**config.mk**
```make
export PLATFORM = ihp-sg13g2
export DESIGN_NAME = pipe_hazard_ctrl_flat
export DESIGN_NICKNAME = d
export VERILOG_FILES = /design/src/rtl/pipe_ctrl_pkg.sv /design/src/rtl/pipe_hazard_ctrl_if.sv /design/src/rtl/pipe_fwd_unit.sv /design/src/rtl/pipe_hazard_ctrl.sv /design/src/flat_wrapper.sv
export SDC_FILE = /design/constraint.sdc
export NUM_CORES = 1
export LEC_CHECK = 0
export BUFFER_PORTS_ARGS = -buffer_cell sg13g2_buf_2
export CELL_PAD_IN_SITES_DETAIL_PLACEMENT = 0
export CELL_PAD_IN_SITES_GLOBAL_PLACEMENT = 1
export CORE_MARGIN = 25
export CORE_UTILIZATION = 38
export CTS_CLUSTER_DIAMETER = 50
export DETAILED_ROUTE_END_ITERATION = 12
export PLACE_DENSITY_LB_ADDON = 0.1
export SYNTH_ARGS = -nofsm -noshare
export SYNTH_HDL_FRONTEND = slang
export SYNTH_HIERARCHICAL = 1
export SYNTH_SLANG_ARGS = --single-unit
```
**constraint.sdc**
```tcl
create_clock -name clock -period 1.4 [get_ports clock]
set_clock_uncertainty 0.05 [all_clocks]
set_input_delay 0.07 -clock clock [delete_from_list [all_inputs] [get_ports clock]]
set_output_delay 0.07 -clock clock [all_outputs]
set_load 0.01 [all_outputs]
```
**src/rtl/pipe_ctrl_pkg.sv**
```systemverilog
// Shared types for the ID-stage hazard controller: forwarding codes and FSM states.
// Latency: n/a (types and a pure combinational helper only).
// Backpressure: n/a.
package pipe_ctrl_pkg;

  // Operand source selected in ID
  typedef enum logic [1:0] {
    FWD_RF   = 2'd0,  // register file read data
    FWD_EALU = 2'd1,  // EX-stage ALU result
    FWD_MALU = 2'd2,  // MEM-stage ALU result
    FWD_MMO  = 2'd3   // MEM-stage load data
  } fwd_t;

  // Front-end sequencing state
  typedef enum logic [1:0] {
    ST_RUN      = 2'd0,
    ST_IO_WAIT  = 2'd1,
    ST_IO_ABORT = 2'd2
  } hz_state_t;

  // Source select for one operand. EX is younger than MEM, so it wins. An EX load
  // cannot forward (its data does not exist yet); load-use stalls cover that case.
  function automatic fwd_t fwd_sel(
    input logic [4:0] r,
    input logic       use_r,
    input logic [4:0] e_rn,
    input logic       e_wreg,
    input logic       e_m2reg,
    input logic [4:0] m_rn,
    input logic       m_wreg,
    input logic       m_m2reg
  );
    fwd_sel = FWD_RF;
    if (use_r && (r != 5'd0)) begin
      if (e_wreg && (e_rn == r) && !e_m2reg) begin
        fwd_sel = FWD_EALU;
      end else if (m_wreg && (m_rn == r)) begin
        fwd_sel = m_m2reg ? FWD_MMO : FWD_MALU;
      end
    end
  endfunction

endpackage

```
**src/rtl/pipe_hazard_ctrl_if.sv**
```systemverilog
// ID-stage hazard bundle between the pipeline datapath and the hazard controller.
// Latency: n/a (wires only).
// Backpressure: wpcir/dbubble/e_kill are the stall and flush controls to the front end.
interface pipe_hazard_ctrl_if;

  // Instruction in ID
  logic [4:0] rs;
  logic [4:0] rt;
  logic       use_rs;
  logic       use_rt;
  logic       branch_taken;
  logic       io_req;
  logic       io_ready;

  // Older instructions in EX and MEM
  logic [4:0] e_rn;
  logic       e_wreg;
  logic       e_m2reg;
  logic [4:0] m_rn;
  logic       m_wreg;
  logic       m_m2reg;

  // Controls back to the datapath
  logic       wpcir;
  logic       dbubble;
  logic       e_kill;
  logic [1:0] fwda;
  logic [1:0] fwdb;
  logic       io_timeout;

  // Datapath side
  modport master (
    output rs, rt, use_rs, use_rt, branch_taken, io_req, io_ready,
    output e_rn, e_wreg, e_m2reg, m_rn, m_wreg, m_m2reg,
    input  wpcir, dbubble, e_kill, fwda, fwdb, io_timeout
  );

  // Controller side
  modport slave (
    input  rs, rt, use_rs, use_rt, branch_taken, io_req, io_ready,
    input  e_rn, e_wreg, e_m2reg, m_rn, m_wreg, m_m2reg,
    output wpcir, dbubble, e_kill, fwda, fwdb, io_timeout
  );

endinterface

```
**src/rtl/pipe_fwd_unit.sv**
```systemverilog
// Operand forwarding select for rs/rt plus load-use hazard detection.
// Latency: purely combinational, 0 cycles.
// Backpressure: none here; lu is consumed by the controller FSM to stall.
module pipe_fwd_unit
  import pipe_ctrl_pkg::*;
(
  input  logic [4:0] rs,
  input  logic [4:0] rt,
  input  logic       use_rs,
  input  logic       use_rt,
  input  logic [4:0] e_rn,
  input  logic       e_wreg,
  input  logic       e_m2reg,
  input  logic [4:0] m_rn,
  input  logic       m_wreg,
  input  logic       m_m2reg,
  output fwd_t       fwda,
  output fwd_t       fwdb,
  output logic       lu
);

  // Per-operand source select, same rule for both operands
  assign fwda = fwd_sel(rs, use_rs, e_rn, e_wreg, e_m2reg, m_rn, m_wreg, m_m2reg);
  assign fwdb = fwd_sel(rt, use_rt, e_rn, e_wreg, e_m2reg, m_rn, m_wreg, m_m2reg);

  // Load in EX whose result a used ID source needs: one bubble lets it reach MEM
  assign lu = e_wreg && e_m2reg && (e_rn != 5'd0) &&
              ((use_rs && (e_rn == rs)) || (use_rt && (e_rn == rt)));

endmodule

```
**src/rtl/pipe_hazard_ctrl.sv**
```systemverilog
// ID-stage hazard controller: load-use stall, branch flush, forwarding, slow-I/O hold with timeout.
// Latency: stall/flush/forward controls are combinational from ID inputs and the registered state.
// Backpressure: wpcir=0 holds PC and IF/ID; e_kill bubbles ID/EX; IO_WAIT holds until io_ready or abort.
// Optional PIPE_PERF_CNT_EN adds stall_cnt/flush_cnt performance counters.
module pipe_hazard_ctrl
  import pipe_ctrl_pkg::*;
#(
  parameter int IO_TIMEOUT = 255,
  parameter int CNT_W      = 8,
  parameter int PERF_W     = 32
) (
  input  logic              clock,
  input  logic              resetn,
  pipe_hazard_ctrl_if.slave hz
`ifdef PIPE_PERF_CNT_EN
  ,
  output logic [PERF_W-1:0] stall_cnt,
  output logic [PERF_W-1:0] flush_cnt
`endif
);

  // Last counter value allowed in IO_WAIT before the access is abandoned
  localparam logic [CNT_W-1:0] TO_LAST = CNT_W'(IO_TIMEOUT - 1);
  localparam logic [CNT_W-1:0] CNT_MAX = {CNT_W{1'b1}};

  // Reject configurations where the timeout cannot be reached by the counter
  if ((IO_TIMEOUT < 1) || (IO_TIMEOUT > (2**CNT_W) - 1) || (PERF_W < 1)) begin : g_param_chk
    $error("pipe_hazard_ctrl: IO_TIMEOUT must be 1..2^CNT_W-1 and PERF_W >= 1");
  end

  hz_state_t        state;
  logic [CNT_W-1:0] wait_cnt;
  logic             io_timeout_q;
  logic             lu;
  fwd_t             fwda;
  fwd_t             fwdb;
  logic             wpcir_c;
  logic             dbubble_c;
  logic             e_kill_c;

  pipe_fwd_unit u_fwd (
    .rs      (hz.rs),
    .rt      (hz.rt),
    .use_rs  (hz.use_rs),
    .use_rt  (hz.use_rt),
    .e_rn    (hz.e_rn),
    .e_wreg  (hz.e_wreg),
    .e_m2reg (hz.e_m2reg),
    .m_rn    (hz.m_rn),
    .m_wreg  (hz.m_wreg),
    .m_m2reg (hz.m_m2reg),
    .fwda    (fwda),
    .fwdb    (fwdb),
    .lu      (lu)
  );

  // Sequencing FSM with wait counter; io_timeout is registered on entry to IO_ABORT
  always_ff @(posedge clock or negedge resetn) begin
    if (!resetn) begin
      state        <= ST_RUN;
      wait_cnt     <= '0;
      io_timeout_q <= 1'b0;
    end else begin
      io_timeout_q <= 1'b0;
      case (state)
        ST_RUN: begin
          // Load-use outranks the I/O request; the I/O access is retried next cycle
          if (!lu && hz.io_req) begin
            state    <= ST_IO_WAIT;
            wait_cnt <= '0;
          end
        end
        ST_IO_WAIT: begin
          if (wait_cnt != CNT_MAX) begin
            wait_cnt <= wait_cnt + CNT_W'(1);
          end
          // A device answering on the last allowed cycle still completes the access
          if (hz.io_ready) begin
            state <= ST_RUN;
          end else if (wait_cnt == TO_LAST) begin
            state        <= ST_IO_ABORT;
            io_timeout_q <= 1'b1;
          end
        end
        ST_IO_ABORT: begin
          state <= ST_RUN;
        end
        default: begin
          state <= ST_RUN;
        end
      endcase
    end
  end

  // Front-end controls decoded from state and the current ID-stage hazards
  always_comb begin
    wpcir_c   = 1'b1;
    dbubble_c = 1'b0;
    e_kill_c  = 1'b0;
    case (state)
      ST_RUN: begin
        if (lu || hz.io_req) begin
          // Hold ID; branch outcome is not trusted while stalled
          wpcir_c  = 1'b0;
          e_kill_c = 1'b1;
        end else if (hz.branch_taken) begin
          dbubble_c = 1'b1;
        end
      end
      ST_IO_WAIT: begin
        // On io_ready the held access issues into EX this cycle
        if (!hz.io_ready) begin
          wpcir_c  = 1'b0;
          e_kill_c = 1'b1;
        end
      end
      ST_IO_ABORT: begin
        // Drop the failed access and the instruction fetched behind it
        dbubble_c = 1'b1;
        e_kill_c  = 1'b1;
      end
      default: begin
        wpcir_c = 1'b1;
      end
    endcase
  end

  assign hz.wpcir      = wpcir_c;
  assign hz.dbubble    = dbubble_c;
  assign hz.e_kill     = e_kill_c;
  assign hz.fwda       = fwda;
  assign hz.fwdb       = fwdb;
  assign hz.io_timeout = io_timeout_q;

`ifdef PIPE_PERF_CNT_EN
  // Cycle counts of front-end stalls and IF/ID flushes; wrap at max
  always_ff @(posedge clock or negedge resetn) begin
    if (!resetn) begin
      stall_cnt <= '0;
      flush_cnt <= '0;
    end else begin
      if (!wpcir_c) begin
        stall_cnt <= stall_cnt + PERF_W'(1);
      end
      if (dbubble_c) begin
        flush_cnt <= flush_cnt + PERF_W'(1);
      end
    end
  end
`endif

endmodule

```
**src/flat_wrapper.sv**
```systemverilog
// flat-port wrapper written by rule: the top's interface ports become plain ports
module pipe_hazard_ctrl_flat import pipe_ctrl_pkg::*;
#(
  parameter int IO_TIMEOUT = 255,
  parameter int CNT_W      = 8,
  parameter int PERF_W     = 32
)
  (clock, resetn, hz_rs, hz_rt, hz_use_rs, hz_use_rt, hz_branch_taken, hz_io_req, hz_io_ready, hz_e_rn, hz_e_wreg, hz_e_m2reg, hz_m_rn, hz_m_wreg, hz_m_m2reg, hz_wpcir, hz_dbubble, hz_e_kill, hz_fwda, hz_fwdb, hz_io_timeout);
  pipe_hazard_ctrl_if hz_i ();
  input  logic clock;
  input  logic resetn;
  input wire logic [$bits(hz_i.rs)-1:0] hz_rs;
  input wire logic [$bits(hz_i.rt)-1:0] hz_rt;
  input wire logic [$bits(hz_i.use_rs)-1:0] hz_use_rs;
  input wire logic [$bits(hz_i.use_rt)-1:0] hz_use_rt;
  input wire logic [$bits(hz_i.branch_taken)-1:0] hz_branch_taken;
  input wire logic [$bits(hz_i.io_req)-1:0] hz_io_req;
  input wire logic [$bits(hz_i.io_ready)-1:0] hz_io_ready;
  input wire logic [$bits(hz_i.e_rn)-1:0] hz_e_rn;
  input wire logic [$bits(hz_i.e_wreg)-1:0] hz_e_wreg;
  input wire logic [$bits(hz_i.e_m2reg)-1:0] hz_e_m2reg;
  input wire logic [$bits(hz_i.m_rn)-1:0] hz_m_rn;
  input wire logic [$bits(hz_i.m_wreg)-1:0] hz_m_wreg;
  input wire logic [$bits(hz_i.m_m2reg)-1:0] hz_m_m2reg;
  output wire logic [$bits(hz_i.wpcir)-1:0] hz_wpcir;
  output wire logic [$bits(hz_i.dbubble)-1:0] hz_dbubble;
  output wire logic [$bits(hz_i.e_kill)-1:0] hz_e_kill;
  output wire logic [$bits(hz_i.fwda)-1:0] hz_fwda;
  output wire logic [$bits(hz_i.fwdb)-1:0] hz_fwdb;
  output wire logic [$bits(hz_i.io_timeout)-1:0] hz_io_timeout;
  assign hz_i.rs = hz_rs;
  assign hz_i.rt = hz_rt;
  assign hz_i.use_rs = hz_use_rs;
  assign hz_i.use_rt = hz_use_rt;
  assign hz_i.branch_taken = hz_branch_taken;
  assign hz_i.io_req = hz_io_req;
  assign hz_i.io_ready = hz_io_ready;
  assign hz_i.e_rn = hz_e_rn;
  assign hz_i.e_wreg = hz_e_wreg;
  assign hz_i.e_m2reg = hz_e_m2reg;
  assign hz_i.m_rn = hz_m_rn;
  assign hz_i.m_wreg = hz_m_wreg;
  assign hz_i.m_m2reg = hz_m_m2reg;
  assign hz_wpcir = hz_i.wpcir;
  assign hz_dbubble = hz_i.dbubble;
  assign hz_e_kill = hz_i.e_kill;
  assign hz_fwda = hz_i.fwda;
  assign hz_fwdb = hz_i.fwdb;
  assign hz_io_timeout = hz_i.io_timeout;
  pipe_hazard_ctrl #(.IO_TIMEOUT(IO_TIMEOUT), .CNT_W(CNT_W), .PERF_W(PERF_W)) u_core (.clock(clock), .resetn(resetn), .hz(hz_i));
endmodule
```
==> results_dict.tcl, run 1 <==
set metrics [dict create \
    outcome "finished clean" \
    synth_common_cells "xor2_1, nor2_1, o21ai_1" \
    initialDrtViolationCount 52 \
    row_count 17 \
    post_cts_resized 0 \
    cts_buffers 3 \
    port_buffers 38 \
    fin_hold_ws_ps 50.65 \
    grt_pass1_wl_um 6573 \
    synth-seq-cells 11 \
    crit_top_cell "a21o_1" \
    grt_pass1_vias 1062 \
    syn_inst 123 \
    finish.utilization_pct 49.68 \
    arrival_ps 1170 \
    cp.required_ps 1410 \
    crit_path_cell_trace "buf_2 -> xor2_1 -> nor3_2 -> nand3_1 -> a21oi_1 -> nor2b_1 -> a22oi_1 -> a21o_1 -> a21o_1" \
    syn-mean-instance-area_um2 14.01 \
    wl_per_cell_um 24.92 \
    routed_via_density 5.893 \
    synthDistinctLibCells 22 \
    vias 996 \
    core_area_um2 4287 \
    gp_congestion 0.5574 \
    min_period_over_period_pct 83.15 \
    crit_buf_inv 1 \
    dp.cells 165 \
    cts_setup_buffers 0 \
    first_pass_iters 4 \
    yosysTopAreaCell "dfrbpq_1" \
    slowest_delay_ps 260 \
    metal4_wirelength_um 19 \
    postRouteAntennaNets 0 \
    hold_path_class "in2async" \
    place_ws_ps 56.47 \
    finalSetupViolCount 0 \
    synth_area_leaders "dfrbpq_1, xor2_1, o21ai_1" \
    drive_gt1_share_pct 27.22 \
    cts-hold-fix-buffers 0 \
    p_leak_nw 142.5 \
    tightest_slew_ps 302.8 \
    nNetsFinal 201 \
    overflow 0 \
    fmax_ghz 0.8591 \
    ctsRootBufferMaster "buf_2" \
    fin_crit_ps 1164 \
    p_per_area_nw_per_um2 376.2 \
    place_hpwl_um 3613 \
    synth-main-ff-cell "dfrbpq_1" \
    slew_headroom_pct 87.93 \
    post-route-drc-count 0 \
    initial_core_util_pct 40.20 \
    synth_nets 154 \
    synth_most_common_cell "xor2_1" \
    crit_type "in2reg" \
    synth.top_cell.area_share_pct 31.26 \
    fanout_violations 0 \
    grt_setup_unrepaired "no" \
    clkTransAtPathRegs_ps 70 \
    grt_usage_pct 4.283 \
    final.setup.worst_slack_ps 236.0 \
    total_power_uw 801.4 \
    clock-sinks 11 \
    cts_buffer_depth 2 \
    reg2reg_from "u_core/state[0]" \
    wl_metal3_um 1939 \
    dieWidth_um 117.4 \
    grt_antenna_before_repair 0 \
    final_cell_count_no_fill 169 \
    htreeDepth 1 \
    place_area_um2 2097 \
    area_growth_syn_to_layout_pct 23.58 \
    grt_max_degree 9 \
    yosysWarnings 5 \
    num_antenna_cells 0 \
    end_kind "flip-flop" \
    tap_cells 0 \
    dieHeight_um 117.4 \
    rrSetupSlack_ps 250 \
    die_area_um2 13770 \
    wirelength_um 4212 \
    reg2regPathDepth 4 \
    fin_setup_tns_ps 0 \
    design_area_um2 2130 \
    hold_violations 0 \
    cts_tree "built" \
    wl_metal2_um 2248 \
    crit_family "compound AO/OA/AOI/OAI gates" \
    finalMaxSlewViolations 0 \
    peakVddDrop_v 0.002208 \
    ys_seq_area_share_pct 31.26 \
    insertion_delay_ps 170 \
    ioPinCount 39 \
    critPathLaunchType "input pin" \
    crit_fanout 7 \
    slowest_stage "a22oi_1" \
    drv_cap 0 \
    synth_area_um2 1724 \
    timing.rr.end "u_core/wait_cnt[2]" \
]
layout by cell type, fill, tap and decap left out, drive strengths merged:
master,instances
nand2b,8
dfrbpq,11
xor2,22
and2,1
nand3,10
buf,46
nor4,2
o21ai,13
nand4,5
inv,4
nor3,8
or4,2
xnor2,1
a21oi,6
nor2,13
and4,3
nand2,4
nor2b,5
a21o,3
a22oi,2
state kept, by name, indices dropped and copies added, names as in the netlist:
signal,cells
u_core/state,2
u_core/hz.io_timeout,1
u_core/wait_cnt,8
cell type report:
| class | instances | area, um^2 |
|---|---|---|
| clock buffers | 3 | 27.22 |
| clock inverters | 1 | 5.443 |
| fillers | 264 | 2157 |
| inverters | 3 | 16.33 |
| multi-input cells | 108 | 1161 |
| flip-flops and latches | 11 | 538.9 |
| repair buffers | 43 | 381.0 |
worst max-delay path by stage:
| stage | startpoint | end | cells past startpoint |
|---|---|---|---|
| detailed placement | hz_e_rn[1] | u_core/wait_cnt[2] | 9 |
| global placement | hz_rs[0] | u_core/wait_cnt[2] | 9 |
| finish | hz_e_rn[1] | u_core/wait_cnt[2] | 9 |
| global route | hz_e_rn[4] | u_core/wait_cnt[2] | 9 |
| CTS | u_core/state[0] | u_core/wait_cnt[2] | 4 |
| floorplan | hz_e_rn[1] | u_core/wait_cnt[2] | 8 |
logic make-up (layout without fill, tap and decap cells):
family	count (synthesis)	after routing	synth area share (%)
AND/OR/NAND/NOR	61	61	34.53
AO/OA/AOI/OAI	24	24	13.47
XOR/XNOR	23	23	19.37
flip-flops	11	11	31.26
buffers and inverters	4	50	1.368
power by group:
group	internal [mW]	total (mW)	switching, mW
combinational	0.0940	0.197	0.102
clock	0.0450	0.111	0.0660
sequential	0.463	0.494	0.0308
total	0.602	0.801	0.199
metal layers:
layer   GRT usage [%]  part of all wire, %
Metal2          10.13                   53
Metal3          7.301                   46
Metal4              0                 0.45
Metal5              0                0.095
No activity file was read; power rests on OpenSTA's default activity.
==> run 2, diff against run 1 <==
--- a/config.mk
+++ b/config.mk
@@ -5,11 +5,12 @@
 export SDC_FILE = /design/constraint.sdc
 export NUM_CORES = 1
 export LEC_CHECK = 0
+export ABC_AREA = 1
 export BUFFER_PORTS_ARGS = -buffer_cell sg13g2_buf_2
 export CELL_PAD_IN_SITES_DETAIL_PLACEMENT = 0
 export CELL_PAD_IN_SITES_GLOBAL_PLACEMENT = 1
 export CORE_MARGIN = 25
-export CORE_UTILIZATION = 38
+export CORE_UTILIZATION = 37
 export CTS_CLUSTER_DIAMETER = 50
 export DETAILED_ROUTE_END_ITERATION = 12
 export PLACE_DENSITY_LB_ADDON = 0.1
==> constraint.sdc (replaced) <==
create_clock -name clock -period 1.2 [get_ports clock]
set_clock_uncertainty 0.05 [all_clocks]
set_input_delay 0.06 -clock clock [delete_from_list [all_inputs] [get_ports clock]]
set_output_delay 0.06 -clock clock [all_outputs]
set_load 0.01 [all_outputs]
==> results_dict.tcl, run 2 <==
set metrics [dict create \
    num_antenna_cells 0 \
    p_per_area_nw_per_um2 425.2 \
    core_area_um2 4670 \
    hold_path_class "in2async" \
    first_pass_iters 4 \
    grt_max_degree 9 \
    cts_buffer_depth 2 \
    fillCellCount 311 \
    finalMaxSlewViolations 0 \
    slew_headroom_pct 90.83 \
    crit_type "in2out" \
    final_cell_count_no_fill 195 \
    die_area_um2 14280 \
    final_common_cell "buf_2" \
    wl_per_cell_um 22.03 \
    synth_most_common_cell "nand2_1" \
    grt_pass1_wl_um 6818 \
    cts_tree "built" \
    postRouteAntennaNets 0 \
    regMostFlops "u_core/wait_cnt" \
    synth-main-ff-cell "dfrbpq_1" \
    clock-sinks 11 \
    end_kind "output port" \
    synthDistinctLibCells 20 \
    peakVddDrop_v 0.002946 \
    synth_common_cells "nand2_1, nand3_1, inv_1" \
    grt_usage_pct 4.279 \
    fmax_ghz 0.9352 \
    synth_area_leaders "dfrbpq_1, nand3_1, nand2_1" \
    critPathLaunchType "input pin" \
    post-route-drc-count 0 \
    regArea_um2 538.9 \
    tightest_slew_ps 229.8 \
    tap_cells 0 \
    grt_pass1_vias 1147 \
    port_buffers 38 \
    finish.utilization_pct 47.82 \
    fin_crit_ps 1069 \
    finalSetupViolCount 0 \
    ys_seq_area_share_pct 30.15 \
    largest_reg_flops 8 \
    place_area_um2 2168 \
    grt_antenna_before_repair 0 \
    syn-mean-instance-area_um2 12.16 \
    drv_cap 0 \
    synth-seq-cells 11 \
    grt_setup_unrepaired "no" \
    dieHeight_um 119.5 \
    ctsRootBufferMaster "buf_2" \
    syn_inst 147 \
    cp.required_ps 1090 \
    yosysWarnings 5 \
    area_growth_syn_to_layout_pct 24.97 \
    wirelength_um 4295 \
    routed_via_density 5.421 \
    outcome "finished clean" \
    clkTransAtPathRegs_ps 60 \
    initial_core_util_pct 38.27 \
    yosysTopAreaCell "dfrbpq_1" \
    min_period_over_period_pct 89.11 \
    p_leak_nw 157.3 \
    initialDrtViolationCount 40 \
    final.setup.worst_slack_ps 130.7 \
    drive_gt1_share_pct 28.72 \
    fanout_violations 0 \
    fin_hold_ws_ps 34.19 \
    overflow 0 \
    hold_violations 0 \
    htreeDepth 1 \
    vias 1057 \
    cts_buffers 3 \
    nNetsFinal 227 \
    final_cell_mix "buf_2, nand2_1, nand3_1" \
    ioPinCount 39 \
    synth.top_cell.area_share_pct 30.15 \
    synth_nets 178 \
    gp_congestion 0.5105 \
    arrival_ps 960 \
    insertion_delay_ps 170 \
    multi_input_area_um2 1167 \
    place_hpwl_um 3742 \
    synth_area_um2 1787 \
    row_count 18 \
    crit_fanout 4 \
    design_area_um2 2234 \
    dp.cells 190 \
    place_ws_ps -6.189 \
    dieWidth_um 119.5 \
]
==> run 2: changes by cell type in the layout (fill, tap and decap cells not counted), moves of 4 or more <==
cell / delta
o21ai_1: -5
nand2_1: +18
inv_1: +11
nand2_2: +5
nand3_1: +10
xnor2_1: +10
nor3_2: -4
xor2_1: -16
==> run 2: critical path, cell delays in order <==
cell and delay, ps:
buf_2 70, xor2_1 110, nor2_1 70, nor2b_2 120, nand2_2 60, a21oi_1 80, inv_1 50, buf_2 80
nand2_1 40, a21oi_2 60, buf_1 70, buf_2 80
==> run 2: area by class of cell <==
| type | instances | share of cell area, % |
|---|---|---|
| Clock inverter | 1 | 0.2437 |
| Sequential cell | 11 | 24.13 |
| Clock buffer | 3 | 1.219 |
| Inverter | 16 | 4.062 |
| Multi-Input combinational cell | 120 | 52.23 |
| Timing Repair Buffer | 44 | 18.12 |
==> run 2: worst paths after layout <==
check	start	cells past startpoint	end	slack (ps)
worst min register to register	u_core/wait_cnt[6]	2	u_core/wait_cnt[6]	270
worst min-delay path	resetn	1	u_core/state[1]	30
min in group clock	hz_io_ready	3	u_core/hz.io_timeout	70
worst max register to register	u_core/wait_cnt[0]	6	u_core/wait_cnt[1]	240
worst max-delay path	hz_rs[2]	12	hz_wpcir	130
max in group asynchronous	resetn	2	u_core/wait_cnt[1]	770
==> run 2: logic make-up (layout without fill, tap and decap cells) <==
kind of cell / Yosys count / after routing / share of synthesized area (%)
compound gates: 17 / 17 / 8.729
flops: 11 / 11 / 30.15
buf+inv: 16 / 64 / 5.076
simple gates: 86 / 86 / 42.23
xor+xnor: 17 / 17 / 13.81
==> run 2: where the power goes <==
group / switching [mW] / total, mW / internal (mW)
clock: 0.0764 / 0.129 / 0.0525
sequential: 0.0322 / 0.580 / 0.548
combinational: 0.126 / 0.241 / 0.115
==> run 2: layer usage <==
| layer | vias to the layer above | track usage, % | wire, um |
|---|---|---|---|
| Metal1 | 584 | - | - |
| Metal2 | 468 | 10.64 | 2372 |
| Metal3 | 5 | 6.915 | 1912 |
| Metal4 | 0 | 0 | 11 |
| Metal5 | - | 0 | 0 |
==> run 2: through the flow <==
stage               setup TNS [ps]  total power [mW]
floorplan                        0            0.7220
global placement                 0            0.8170
detailed placement          -6.189            0.8222
CTS                              0            0.9462
global route                     0            0.9942
finish                           0            0.9496
==> run 2: repair_timing <==
action / in CTS / in global routing
resized for setup: 0 / 4
hold endpoints to repair: 0 / 0
setup buffers: 0 / 1
setup endpoints to repair: 0 / 1
hold buffers: 0 / 0
==> run 3, diff against run 2 <==
--- a/config.mk
+++ b/config.mk
@@ -5,12 +5,12 @@
 export SDC_FILE = /design/constraint.sdc
 export NUM_CORES = 1
 export LEC_CHECK = 0
-export ABC_AREA = 1
+export ABC_AREA = 0
 export BUFFER_PORTS_ARGS = -buffer_cell sg13g2_buf_2
 export CELL_PAD_IN_SITES_DETAIL_PLACEMENT = 0
 export CELL_PAD_IN_SITES_GLOBAL_PLACEMENT = 1
 export CORE_MARGIN = 25
-export CORE_UTILIZATION = 37
+export CORE_UTILIZATION = 38
 export CTS_CLUSTER_DIAMETER = 50
 export DETAILED_ROUTE_END_ITERATION = 12
 export PLACE_DENSITY_LB_ADDON = 0.1
==> results_dict.tcl, run 3 (synthesized netlist as in run 1, its figures left out) <==
set metrics [dict create \
    insertion_delay_ps 170 \
    regArea_um2 538.9 \
    crit_type "in2reg" \
    cts_buffers 3 \
    multi_input_area_um2 1167 \
    min_period_over_period_pct 90.22 \
    arrival_ps 1080 \
    grt_antenna_before_repair 0 \
    p_leak_nw 136.7 \
    num_antenna_cells 0 \
    htreeDepth 1 \
    final_cell_mix "buf_2, xor2_1, buf_1" \
    crit_fanout 4 \
    drive_gt1_share_pct 26.23 \
    slowest_delay_ps 150 \
    overflow 0 \
    wl_metal2_um 2343 \
    first_pass_iters 3 \
    routed_via_density 5.514 \
    dieHeight_um 117.4 \
    final_common_cell "buf_2" \
    grt_pass1_vias 1110 \
    wl_per_cell_um 23.26 \
    wl_metal3_um 1896 \
    crit_path_cell_trace "buf_2 -> xor2_1 -> nor3_2 -> nand3_1 -> a21oi_2 -> nor2b_1 -> a22oi_1 -> buf_1 -> nand3_1 -> o21ai_1" \
    clock-sinks 11 \
    finalSetupViolCount 0 \
    fin_setup_tns_ps 0 \
    core_area_um2 4287 \
    fin_hold_ws_ps 32.71 \
    initialDrtViolationCount 53 \
    crit_buf_inv 2 \
    drv_cap 0 \
    gp_congestion 0.5629 \
    cts_tree "built" \
    reg2regPathDepth 4 \
    post-route-drc-count 0 \
    regMostFlops "u_core/wait_cnt" \
    end_kind "flip-flop" \
    slew_headroom_pct 89.92 \
    row_count 17 \
    hold_path_class "in2async" \
    port_buffers 38 \
    peakVddDrop_v 0.003919 \
    finalMaxSlewViolations 0 \
    die_area_um2 13770 \
    vias 1009 \
    hold_violations 0 \
    fanout_violations 0 \
    tightest_slew_ps 252.8 \
    largest_reg_flops 8 \
    dieWidth_um 117.4 \
    ioPinCount 39 \
    grt_usage_pct 4.320 \
    postRouteAntennaNets 0 \
    cp.required_ps 1190 \
    place_hpwl_um 3732 \
    p_per_area_nw_per_um2 425.6 \
    nNetsFinal 215 \
    fmax_ghz 0.9237 \
    outcome "finished clean" \
    cts-hold-fix-buffers 0 \
    clkTransAtPathRegs_ps 70 \
    area_growth_syn_to_layout_pct 29.89 \
    slowest_stage "buf_1" \
    crit_top_cell "nand3_1" \
    ctsRootBufferMaster "buf_2" \
    critPathLaunchType "input pin" \
    metal4_wirelength_um 16 \
    cts_buffer_depth 2 \
    crit_family "simple AND/OR/NAND/NOR gates" \
    grt_max_degree 9 \
    initial_core_util_pct 40.20 \
    wirelength_um 4256 \
    fin_crit_ps 1083 \
    grt_setup_unrepaired "no" \
    worstSetupPathDepth 10 \
    fillCellCount 271 \
    grt_pass1_wl_um 6811 \
    tap_cells 0 \
]
## run 3: stage by stage
step | std cells | cell area, um^2 | util (%) | setup WS, ps | total power [mW]
after floorplan | 123 | 1724 | - | 40.68 | 0.7123
after global placement | 178 | 2192 | 51.12 | -3.569 | 0.8282
after detailed placement | 178 | 2192 | 51.12 | -80.60 | 0.8302
after CTS | 182 | 2224 | 51.88 | 85.83 | 0.9535
after global routing | 183 | 2239 | 52.22 | 8.736 | 1.004
final | 183 | 2239 | 52.22 | 117.4 | 0.9529
## run 3: power by group
| group | total, mW | switching (mW) | internal [mW] |
|---|---|---|---|
| Combinational | 0.260 | 0.137 | 0.123 |
| Sequential | 0.564 | 0.0242 | 0.540 |
| Clock | 0.128 | 0.0759 | 0.0525 |
## run 3: layout make-up
type,count,area share [%]
timing repair buffer,57,21.64
inverter,3,0.7293
multi-input combinational,108,52.11
clock inverter,1,0.2431
sequential,11,24.07
clock buffer,3,1.216
## run 3: worst paths after layout
check	start	endpoint	slack [ps]
worst max register to register	u_core/state[0]	u_core/wait_cnt[2]	140
worst max-delay path	hz_e_rn[1]	u_core/wait_cnt[4]	120
worst min-delay path	resetn	u_core/wait_cnt[5]	30
worst min register to register	u_core/wait_cnt[7]	u_core/wait_cnt[7]	280
min in group clock	hz_io_ready	u_core/state[1]	80
max in group asynchronous	resetn	u_core/state[0]	770
## run 3: routing by layer
layer / part of all wire (%) / GRT usage, % / vias up
Metal1: - / - / 564
Metal2: 55 / 10.77 / 439
Metal3: 45 / 6.940 / 6
Metal4: 0.38 / 0 / 0
Metal5: 0 / 0 / -
## run 3: repair_timing
action                     in CTS  in global routing
gates resized for setup         0                  2
setup buffers                   0                  1
setup endpoints to repair       0                  2
## run 3: worst reg2reg max path: cells and delay by family, from the launching register on
family	cells	stage delay, ps
flip-flops	1	280
AND/OR/NAND/NOR	1	220
AO/OA/AOI/OAI	3	410
